**config.mk**
```make
export PLATFORM = ihp-sg13g2
export DESIGN_NAME = replace_array_arbiter
export DESIGN_NICKNAME = d
export VERILOG_FILES = /design/src/rtl/replace_array_arbiter.sv
export SDC_FILE = /design/constraint.sdc
export NUM_CORES = 1
export LEC_CHECK = 0
export CAP_MARGIN = 20
export CORE_AREA = 30 30 93 96
export DETAILED_ROUTE_END_ITERATION = 8
export DIE_AREA = 0 0 123 126
export DONT_BUFFER_PORTS = 1
export PLACE_DENSITY = 0.46
export SLEW_MARGIN = 20
export SYNTH_ARGS = -nofsm -noshare
export SYNTH_HDL_FRONTEND = slang
export SYNTH_SLANG_ARGS = --single-unit
export TNS_END_PERCENT = 100
```
**constraint.sdc**
```tcl
create_clock -name CLK -period 1.1 [get_ports CLK]
set_input_delay 0.11 -clock CLK [delete_from_list [all_inputs] [get_ports CLK]]
set_output_delay 0.11 -clock CLK [all_outputs]
set_load 0.03 [all_outputs]
```
**src/rtl/replace_array_arbiter.sv**
```systemverilog
// Round-robin arbiter granting single-element replacements into a shared register array.
// Optional macro REPLACE_ARRAY_GRANT_COUNT_EN adds a 16-bit wrapping handshake counter output.
module replace_array_arbiter #(
  parameter int N_REQ  = 4,
  parameter int N_ELEM = 2,
  parameter int ELEM_W = 1,
  parameter int IDX_W  = 1,
  parameter logic [N_ELEM*ELEM_W-1:0] RESET_VALUE = {N_ELEM*ELEM_W{1'b1}}
) (
  input  logic                     CLK,
  input  logic                     RESET,
  input  logic [N_REQ-1:0]         req_valid,
  input  logic [N_REQ*IDX_W-1:0]   req_idx,
  input  logic [N_REQ*ELEM_W-1:0]  req_data,
  output logic [N_REQ-1:0]         req_ready,
  input  logic                     freeze,
  output logic [N_ELEM*ELEM_W-1:0] O,
  output logic                     commit_valid,
  output logic [IDX_W-1:0]         commit_idx,
  output logic                     err
`ifdef REPLACE_ARRAY_GRANT_COUNT_EN
  ,
  output logic [15:0]              grant_count
`endif
);

  localparam int PTR_W = (N_REQ > 1) ? $clog2(N_REQ) : 1;

  logic [PTR_W-1:0]          r_ptr;
  logic                      r_pend_valid;
  logic [IDX_W-1:0]          r_pend_idx;
  logic [ELEM_W-1:0]         r_pend_data;
  logic [N_ELEM*ELEM_W-1:0]  r_arr;
  logic                      r_commit_valid;
  logic [IDX_W-1:0]          r_commit_idx;
  logic                      r_err;

  logic [2*N_REQ-1:0]        w_dbl;
  logic [PTR_W:0]            w_sum;
  logic                      w_hs;
  logic [PTR_W-1:0]          w_grant_id;
  logic [PTR_W-1:0]          w_ptr_nxt;
  logic [N_REQ-1:0]          w_grant;
  logic [IDX_W-1:0]          w_sel_idx;
  logic [ELEM_W-1:0]         w_sel_data;
  logic                      w_in_range;

  // Rotate the request vector so bit 0 is the requester at the pointer.
  assign w_dbl = {req_valid, req_valid} >> r_ptr;

  always_comb begin
    w_hs       = 1'b0;
    w_sum      = '0;
    w_grant_id = '0;
    w_grant    = '0;
    if (!freeze && !RESET) begin
      for (int k = 0; k < N_REQ; k++) begin
        if (!w_hs && w_dbl[k]) begin
          w_hs  = 1'b1;
          w_sum = {1'b0, r_ptr} + (PTR_W+1)'(k);
        end
      end
    end
    if (w_sum >= (PTR_W+1)'(N_REQ)) w_sum = w_sum - (PTR_W+1)'(N_REQ);
    w_grant_id = w_sum[PTR_W-1:0];
    if (w_hs) w_grant = N_REQ'(1) << w_grant_id;
  end

  always_comb begin
    w_sel_idx  = '0;
    w_sel_data = '0;
    for (int i = 0; i < N_REQ; i++) begin
      if (w_grant[i]) begin
        w_sel_idx  = req_idx[i*IDX_W +: IDX_W];
        w_sel_data = req_data[i*ELEM_W +: ELEM_W];
      end
    end
  end

  assign w_ptr_nxt  = (w_grant_id == PTR_W'(N_REQ-1)) ? '0 : w_grant_id + 1'b1;
  assign w_in_range = (int'(r_pend_idx) < N_ELEM);

  always_ff @(posedge CLK) begin
    if (RESET) begin
      r_ptr          <= '0;
      r_pend_valid   <= 1'b0;
      r_pend_idx     <= '0;
      r_pend_data    <= '0;
      r_arr          <= RESET_VALUE;
      r_commit_valid <= 1'b0;
      r_commit_idx   <= '0;
      r_err          <= 1'b0;
    end else begin
      r_pend_valid   <= w_hs;
      r_commit_valid <= 1'b0;
      if (w_hs) begin
        r_ptr       <= w_ptr_nxt;
        r_pend_idx  <= w_sel_idx;
        r_pend_data <= w_sel_data;
      end
      // Retire the previously captured write; a new capture may happen in the same edge.
      if (r_pend_valid) begin
        if (w_in_range) begin
          for (int e = 0; e < N_ELEM; e++) begin
            if (int'(r_pend_idx) == e) r_arr[e*ELEM_W +: ELEM_W] <= r_pend_data;
          end
          r_commit_valid <= 1'b1;
          r_commit_idx   <= r_pend_idx;
        end else begin
          r_err <= 1'b1;
        end
      end
    end
  end

`ifdef REPLACE_ARRAY_GRANT_COUNT_EN
  logic [15:0] r_grant_count;

  always_ff @(posedge CLK) begin
    if (RESET)     r_grant_count <= '0;
    else if (w_hs) r_grant_count <= r_grant_count + 16'd1;
  end

  assign grant_count = r_grant_count;
`endif

  assign req_ready    = w_grant;
  assign O            = r_arr;
  assign commit_valid = r_commit_valid;
  assign commit_idx   = r_commit_idx;
  assign err          = r_err;

endmodule

```
==> results of run 1 <==
==> stage by stage <==
step / instances / worst slack, ns / utilization, % / hold slack (ns) / TNS (ns)
after floorplan: 74 / -0.0917 / - / 0.163 / -0.179
final: 95 / -0.0375 / 32.5 / 0.0616 / -0.135
after global routing: 95 / -0.177 / 32.5 / 0.0443 / -0.947
after detailed placement: 81 / 0.0326 / 27.7 / 0.170 / 0
after CTS: 95 / -0.106 / 31.7 / 0.00683 / -0.303
after global placement: 81 / 0.0495 / 27.7 / 0.170 / 0
==> sequential cells by signal (all words and copies together) (netlist names) <==
| signal | count |
|---|---|
| O | 2 |
| commit_idx | 1 |
| commit_valid | 1 |
| r_pend_data | 1 |
| r_pend_idx | 1 |
| r_pend_valid | 1 |
| r_ptr | 2 |
==> area by class of cell <==
cell class	instances	area (µm²)	area share, %
multi-input combinational	49	526	40.4
sequential	9	445	34.1
timing repair buffer	19	205	15.7
tie	10	72.6	5.57
clock buffer	3	27.2	2.09
inverter	4	21.8	1.67
clock inverter	1	5.44	0.418
==> metal layers <==
layer / wire [µm] / track usage [%] / vias up
Metal5: 0 / 0 / -
Metal4: 0 / 0 / 0
Metal3: 1410 / 4.62 / 0
Metal2: 1090 / 4.33 / 216
Metal1: - / - / 283
==> power breakdown <==
part           switching, mW  internal, mW
sequential            0.0206         0.468
clock                 0.0720        0.0570
combinational         0.0768        0.0772
total                  0.169         0.602
==> synth_stat cells (2+ instances only) <==
cell type	number	area share (%)
o21ai_1	2	1.8
nand2b_1	4	3.6
a22oi_1	3	3.3
nand4_1	4	4.4
nor2b_1	3	2.7
nand2_1	4	2.9
inv_1	4	2.2
a21oi_1	4	3.6
nor4_1	2	2.2
nor2_1	8	5.8
or2_1	2	1.8
dfrbpq_1	9	44
mux2_1	2	3.6
==> final timing paths <==
kind	cells past startpoint	slack (ns)	to	startpoint
worst min register to register	1	0.30	commit_valid	r_pend_valid
worst min-delay path	1	0.06	O[0]	RESET
worst max register to register	8	-0.03	r_pend_idx	r_ptr[1]
worst max-delay path	6	-0.04	req_ready[0]	r_ptr[1]
==> timing repair <==
item                                   in CTS  in global routing
setup endpoints to repair                   4                  7
pin swaps                                   8                  8
endpoints found under the hold margin       2                  1
hold buffers                                1                  1
resized for setup                          15                  4
setup buffers                               9                  1
==> placed cells by master, fill, tap and decap left out, types with 2 or more instances in the layout <==
cell type      count
buf_2              8
nand2_1            2
a21oi_1            4
nor4_2             2
dlygate4sd3_1      2
nand2_2            3
dfrbpq_1           7
inv_1              5
or2_1              2
nand2b_1           4
buf_1              9
a22oi_1            3
nand4_1            4
buf_8              2
dfrbpq_2           2
o21ai_1            2
mux2_1             2
tiehi              9
nor2_1             6
nor2b_1            3
nor2_2             3
==> cell families after synthesis <==
group	after synthesis	synth area share (%)
simple gates	35	33.4
compound gates	11	11.6
flops	9	44.1
buf+inv	6	4.36
mux	2	3.63
other cells	2	1.45
xor+xnor	1	1.45
==> reports/qor.csv, run 1 <==
metric,value,unit
run status,"finished, violations left",
failing checks,negative setup slack,
Worst Setup Path Type,reg2out,
maximum fanout along the worst path,5,
post-DP HPWL,2.07,mm
Total Die Area,15500,µm²
peak clock frequency supported by timing,879,MHz
share of cells above drive strength 1,24.2,%
Gate Count Post-Synth,66,
# rows,17,
"Setup violations, final",5,
Critical Path AT,1.03,ns
max cap viols,0,
pin count of the biggest net entering global routing,8,
Final Hold Violating Endpoints,0,
Slowest cell on crit path,dfrbpq_2,
CTS H-Tree Depth,1,
I/O pin count,24,
area of the placeable core,4010,µm²
endpoint required time on the critical path,0.99,ns
leakage power summed over all cells,174,nW
share of the yosys chip area belonging to registers,44.1,%
antenna diode count,0,
Port Buffer Count,0,
Rel. slew slack,92.4,%
net count of the finished layout,111,
DRC violations left,0,
total congestion overflow,0,
clock latency on the worst-skew pair,0.16,ns
filler cell count,271,
Clock transition at path regs,0.06,ns
post-synthesis sequential element count,9,
Clock Skews,0.00304,ns
mean post-synth cell area,15.1,µm²
post-synthesis instance area,1000,µm²
Crit. End Element,primary output,
Worst Path Buf+Inv,2,
TritonCTS clock tree,built,
placer's final routability congestion estimate,0.527,
Root Buffer Master,buf_2,
unrepaired setup endpoints after global routing,true,
post-DR wirelength/cell,26.3,µm
Worst Max-Slew Pin Slew,0.191,ns
dominant synthesized flop cell,dfrbpq_1,
critical path's largest stage delay,0.22,ns
Final Routed Wirelength,2.50,mm
placed cell areas,1110,µm²
count of final max-slew check failures,0,
total power,772,µW
CTS buffer count,3,
DRT Pass-1 Iters,4,
cell type group with the largest total delay on the critical path,compound AO/OA/AOI/OAI gates,
final setup margin,-0.0375,ns
count of different cell masters after synthesis,28,
worst supply voltage drop on vdd,1.63,mV
height of the die,126,µm
initial detailed-routing violation count,19,
tap cell count,0,
class of the tightest hold or removal check,in2reg,
TritonCTS Sinks,9,
initial antenna violation count,0,
power density relative to cell area,592,nW/µm²
Total GRT Usage,2.26,%
via count of the first global-routing pass,554,
initial core utilization,24.9,%
pins over their fanout limit,0,
type of element launching the critical path,register,
final instance area,1300,µm²
cells traversed along the worst timing path,nand2_2 -> a221oi_1 -> buf_1 -> o21ai_1 -> nor2_1 -> buf_2,
deepest clock path buffer count,2,
warning count from the yosys run,1,
die span in x,123,µm
Detail Route Antenna Nets,0,
part of the cycle the worst path needs,103,%
Area growth syn-to-layout,30.3,%
mean number of vias per cell,5.25,
total number of vias,499,
first-pass GRT wire length,3.66,mm
clock period minus final worst setup slack,1.14,ns
(Power assumes the default switching activity.)
==> run 2: changes to the inputs <==
--- a/config.mk
+++ b/config.mk
@@ -6,11 +6,13 @@
 export NUM_CORES = 1
 export LEC_CHECK = 0
 export CAP_MARGIN = 20
+export CELL_PAD_IN_SITES_DETAIL_PLACEMENT = 1
+export CELL_PAD_IN_SITES_GLOBAL_PLACEMENT = 2
 export CORE_AREA = 30 30 93 96
 export DETAILED_ROUTE_END_ITERATION = 8
 export DIE_AREA = 0 0 123 126
 export DONT_BUFFER_PORTS = 1
-export PLACE_DENSITY = 0.46
+export PLACE_DENSITY = 0.65
 export SLEW_MARGIN = 20
 export SYNTH_ARGS = -nofsm -noshare
 export SYNTH_HDL_FRONTEND = slang
==> run 2 against run 1 <==
Compared with the run above:
- the run still ends with negative setup slack unresolved
- register-to-register slack improved by 0.04 ns
- cell area rose by 0.70%
- sequential share of layout area fell by 0.24 points
- via count rose by 3.8%
- routed wire length rose by 6.1%
- clock power barely moved
- sequential power barely moved
- clock skew fell by 0.0019 ns
- die area did not move
- flip-flop and latch count did not move
- critical path type unchanged
==> reports/qor.csv, run 2 (synthesis gave the netlist of run 1 again) <==
metric,value,unit,change
Rel. slew slack,92.1,%,-0.24 points
post-DR wirelength/cell,28.2,µm,+7.3%
max cap viols,0,,unchanged
total number of vias,518,,+3.8%
type of element launching the critical path,register,,
Worst Max-Slew Pin Slew,0.197,ns,+0.00601 ns
Clock Skews,0.00117,ns,-0.00187 ns
Crit. End Element,primary output,,
endpoint required time on the critical path,0.99,ns,about the same
DRT Metal2 WL,1.13,mm,+4.1%
die span in x,123,µm,unchanged
Area growth syn-to-layout,31.2,%,
area of the placeable core,4010,µm²,unchanged
CTS buffer count,3,,unchanged
failing checks,negative setup slack,,
count of final max-slew check failures,0,,unchanged
Final Hold Violating Endpoints,0,,unchanged
tap cell count,0,,unchanged
Final Routed Wirelength,2.65,mm,+6.1%
Port Buffer Count,0,,unchanged
clock period minus final worst setup slack,1.18,ns,+0.0378 ns
Worst Setup Path Type,reg2out,,
initial antenna violation count,0,,unchanged
share of cells above drive strength 1,23.4,%,-0.81 points
Total GRT Usage,2.30,%,+0.045 points
pin count of the biggest net entering global routing,8,,unchanged
placer's final routability congestion estimate,0.509,,-3.5%
Register-to-Register Setup Slack,0.01,ns,+0.04 ns
height of the die,126,µm,unchanged
footprint of the flip-flops and latches,445,µm²,unchanged
I/O pin count,24,,unchanged
final setup margin,-0.0753,ns,-0.0378 ns
peak clock frequency supported by timing,851,MHz,-3.2%
part of the cycle the worst path needs,107,%,+3.4 points
pins over their fanout limit,0,,unchanged
deepest clock path buffer count,2,,unchanged
"commonest non-fill, non-tap cell in the layout",buf_1,,
most frequent cells in the layout,"buf_1 (10), tiehi (9), dfrbpq_1 (7)",,
total congestion overflow,0,,unchanged
Metal3 track demand over resource,4.59,%,-0.023 points
worst flop-to-flop path endpoint,r_pend_data,,
start point of the critical path,r_ptr[1],,
termination of the worst setup path,req_ready[1],,
TritonCTS Sinks,9,,unchanged
CTS H-Tree Depth,1,,unchanged
startpoint of the worst register-to-register path,r_ptr[1],,
post-DP HPWL,2.20,mm,+6.7%
worst supply voltage drop on vdd,2.19,mV,+34%
DRT Pass-1 Iters,4,,unchanged
initial core utilization,24.9,%,unchanged
power density relative to cell area,590,nW/µm²,-0.36%
clock latency on the worst-skew pair,0.16,ns,about the same
busiest metal layer after global routing,Metal3,,
total area of multi-input combinational cells,530,µm²,+0.69%
Layout Utilization,32.7,%,+0.23 points
final instance area,1310,µm²,+0.70%
first-pass GRT wire length,3.78,mm,+3.2%
Metal2 layer usage reported by global route,4.57,%,+0.24 points
Clock transition at path regs,0.06,ns,about the same
worst setup slack before clock tree synthesis,0.00299,ns,-0.0296 ns
Root Buffer Master,buf_2,,
unrepaired setup endpoints after global routing,true,,
Critical Path AT,1.07,ns,+0.04 ns
final total negative setup slack,-0.198,ns,-0.0631 ns
Metal4 Resource Use GR,0,%,unchanged
class of the tightest hold or removal check,in2reg,,
via count of the first global-routing pass,561,,+1.3%
routed length on Metal4,13,µm,+13 µm
TritonCTS clock tree,built,,
Detail Route Antenna Nets,0,,unchanged
antenna diode count,0,,unchanged
Routed Metal3 length,1.50,mm,+6.7%
mean number of vias per cell,5.51,,+4.9%
run status,"finished, violations left",,
Total Die Area,15500,µm²,unchanged
# rows,17,,unchanged
maximum fanout along the worst path,5,,unchanged
leakage power summed over all cells,163,nW,-5.9%
path depth of the worst reg2reg path,7,,-1
placed cell areas,1120,µm²,+1.1%
filler cell count,309,,+14%
DRC violations left,0,,unchanged
net count of the finished layout,110,,-0.90%
"Setup violations, final",4,,-1
initial detailed-routing violation count,9,,-10
-- run 2: cell types whose count changed in the layout (fill, tap and decap cells not counted), sizes merged --
| cell | before | now |
|---|---|---|
| buf | 20 | 19 |
-- run 2: power breakdown --
part	switching (mW)	internal (mW)
registers	0.0211	0.468
clock network	0.0731	0.0570
logic	0.0786	0.0765
total	0.173	0.601
-- run 2: how the worst min path moves through the flow --
stage | start | cells past startpoint | slack, ns | endpoint
final | RESET | 1 | 0.06 | O[0]
after global routing | RESET | 1 | 0.05 | O[0]
after CTS | RESET | 1 | 0.004 | r_ptr[0]
after detailed placement | RESET | 1 | 0.17 | commit_valid
after global placement | RESET | 1 | 0.17 | commit_idx
after floorplan | RESET | 1 | 0.16 | commit_idx
-- run 2: worst max-delay path, cell delays in order (launching register included) --
cell and delay (ns):
dfrbpq_2 0.22, nand2_2 0.05, a221oi_1 0.18, nor2_2 0.09, nor4_2 0.19, buf_4 0.17
-- run 2: stage by stage --
step,instances,power [mW],hold WS [ns]
finish,94,0.774,0.0629
global route,94,0.808,0.0544
CTS,89,0.764,0.00371
detailed placement,81,0.621,0.170
global placement,81,0.618,0.169
floorplan,74,0.589,0.163
-- run 2: cell type report --
class	instances	share of cell area (%)
clock inverters	1	0.415
tie cells	10	5.53
repair buffers	18	15.9
clock buffers	3	2.07
flip-flops and latches	9	33.9
inverters	4	1.80
multi-input cells	49	40.4
-- run 2: what timing repair did --
item | 4_1_cts | 5_1_grt
setup buffers | 3 | 5
hold buffers | 1 | 1
hold endpoints to repair | 2 | 1
pin swaps | 3 | 7
setup endpoints to repair | 5 | 7
resized for setup | 4 | 14
cloned | 0 | 0
-- run 2: per-layer routing --
layer   share of wire (%)  vias to the layer above
Metal5                  0                        -
Metal4               0.49                        0
Metal3                 57                        2
Metal2                 43                      236
Metal1                  -                      280
==> run 3: changes to the inputs <==
==> constraint.sdc (replaced) <==
create_clock -name CLK -period 1.1 [get_ports CLK]
set_input_delay 0.11 -clock CLK [delete_from_list [all_inputs] [get_ports CLK]]
set_output_delay 0.11 -clock CLK [all_outputs]
set_load 0.01 [all_outputs]
==> run 3 against run 2 <==
Compared with the run above:
- the run still ends with negative setup slack unresolved
- utilization decreased by 0.95 points
- combinational power about the same
- routed wire length increased by 5.7%
- critical endpoint unchanged
- largest cell class unchanged
==> reports/qor.csv, run 3 (synthesis gave the netlist of run 1 again) <==
metric,value,unit,change
total power,767,µW,-0.87%
Port Buffer Count,0,,unchanged
die span in x,123,µm,unchanged
worst setup slack before clock tree synthesis,0.00642,ns,+0.00342 ns
startpoint of the worst register-to-register path,r_ptr[1],,
terminating pin of the worst hold path,O[0],,
Area growth syn-to-layout,27.4,%,
Clock Skews,0.00343,ns,+0.00225 ns
endpoint required time on the critical path,0.99,ns,about the same
peak clock frequency supported by timing,843,MHz,-0.87%
HP Start,RESET,,
max cap viols,0,,unchanged
TritonCTS Sinks,9,,unchanged
unrepaired setup endpoints after global routing,true,,
Critical Path AT,1.08,ns,about the same
Final Routed Wirelength,2.80,mm,+5.7%
final setup margin,-0.0856,ns,-0.0103 ns
first-pass GRT wire length,3.91,mm,+3.4%
share of cells above drive strength 1,23.4,%,unchanged
part of the cycle the worst path needs,108,%,+0.93 points
height of the die,126,µm,unchanged
via count of the first global-routing pass,555,,-1.1%
most frequent cells in the layout,"tiehi (9), buf_2 (9), buf_1 (9)",,
pin count of the biggest net entering global routing,9,,+1
antenna diode count,0,,unchanged
total congestion overflow,0,,unchanged
Worst Max-Slew Pin Slew,0.190,ns,-0.00723 ns
Slowest cell on crit path,nor4_2,,
post-DP HPWL,2.18,mm,-1.2%
power density relative to cell area,602,nW/µm²,+2.1%
pins over their fanout limit,0,,unchanged
clock latency on the worst-skew pair,0.16,ns,about the same
Crit. End Element,primary output,,
Total Die Area,15500,µm²,unchanged
Total GRT Usage,2.43,%,+0.13 points
cell repeated most along the worst path,buf_2,,
Root Buffer Master,buf_2,,
placer's final routability congestion estimate,0.519,,+2.0%
leakage power summed over all cells,166,nW,+1.3%
maximum fanout along the worst path,4,,-1
mean number of vias per cell,5.48,,-0.58%
run status,"finished, violations left",,
Final Hold Violating Endpoints,0,,unchanged
Worst Path Buf+Inv,2,,+1
Worst Setup Path Type,reg2out,,
Rel. slew slack,92.4,%,+0.29 points
footprint of the flip-flops and latches,445,µm²,unchanged
type of element launching the critical path,register,,
deepest clock path buffer count,2,,unchanged
CTS H-Tree Depth,1,,unchanged
Detail Route Antenna Nets,0,,unchanged
placed cell areas,1100,µm²,-1.8%
Layout Utilization,31.8,%,-0.95 points
tap cell count,0,,unchanged
total area of multi-input combinational cells,526,µm²,-0.68%
net count of the finished layout,110,,unchanged
worst flop-to-flop path endpoint,r_pend_idx,,
initial core utilization,24.9,%,unchanged
"Setup violations, final",4,,unchanged
area of the placeable core,4010,µm²,unchanged
filler cell count,308,,-0.32%
CTS buffer count,3,,unchanged
Register-to-Register Setup Slack,-0.03,ns,-0.04 ns
Clock transition at path regs,0.06,ns,about the same
initial detailed-routing violation count,27,,+18
DRT Pass-1 Iters,4,,unchanged
path depth of the worst reg2reg path,8,,+1
clock period minus final worst setup slack,1.19,ns,+0.0103 ns
initial antenna violation count,0,,unchanged
Hold Path Cell Cnt,1,,unchanged
class of the tightest hold or removal check,in2reg,,
I/O pin count,24,,unchanged
cells traversed along the worst timing path,buf_2 -> nor2b_1 -> or3_1 -> nor4_2 -> buf_2,,
critical path's largest stage delay,0.22,ns,about the same
worst supply voltage drop on vdd,2.10,mV,-4.0%
DRC violations left,0,,unchanged
cell type group with the largest total delay on the critical path,simple AND/OR/NAND/NOR gates,,
post-DR wirelength/cell,29.8,µm,+5.7%
total number of vias,515,,-0.58%
count of final max-slew check failures,0,,unchanged
final instance area,1270,µm²,-2.9%
# rows,17,,unchanged
failing checks,negative setup slack,,
TritonCTS clock tree,built,,
## run 3: layout make-up
type                    count  area share [%]
inverters                   4            1.71
clock inverters             1           0.427
repair buffers             18            13.8
multi-input cells          49            41.3
clock buffers               3            2.14
tie cells                  10            5.70
flip-flops and latches      9            34.9
## run 3: layer usage
| layer | track usage, % | vias up | wire length, µm |
|---|---|---|---|
| Metal1 | - | 281 | - |
| Metal2 | 4.99 | 232 | 1240 |
| Metal3 | 4.73 | 2 | 1560 |
| Metal4 | 0 | 0 | 2 |
| Metal5 | 0 | - | 0 |
## run 3: where the power goes
group	internal, mW	switching [mW]
sequential	0.468	0.0149
clock	0.0569	0.0705
combinational	0.0781	0.0786
## run 3: repair_timing
action / CTS / global route
setup buffers: 6 / 1
hold buffers: 1 / 1
pin swaps: 7 / 8
endpoints found under the setup margin: 5 / 6
resized for setup: 9 / 5
endpoints found under the hold margin: 1 / 2
## run 3: how the worst max path moves through the flow
stage                     slack [ns]           end  depth (start not counted)     start
after floorplan                 0.03   r_pend_data                          7  r_ptr[1]
after global placement          0.01    r_pend_idx                          7  r_ptr[1]
after detailed placement       0.006    r_pend_idx                          7  r_ptr[1]
after CTS                      -0.05  req_ready[1]                          5  r_ptr[1]
after global routing           -0.17  req_ready[1]                          5  r_ptr[1]
final                          -0.09  req_ready[1]                          5  r_ptr[1]
## run 3: metrics by stage
stage / cells / setup TNS, ns / hold slack, ns
after global routing: 94 / -0.649 / 0.0446
after detailed placement: 81 / 0 / 0.170
after global placement: 81 / 0 / 0.169
after floorplan: 74 / 0 / 0.163
after CTS: 92 / -0.116 / 0.000110
final: 94 / -0.156 / 0.0571
## run 3: worst reg2reg max path, stage by stage, from the launching register on
cell and delay, ns:
dfrbpq_2 0.21, nand2_2 0.06, a221oi_1 0.19, nor2_2 0.11
buf_1 0.10, buf_1 0.08, nor4_2 0.12, o21ai_1 0.10
nand3_1 0.05
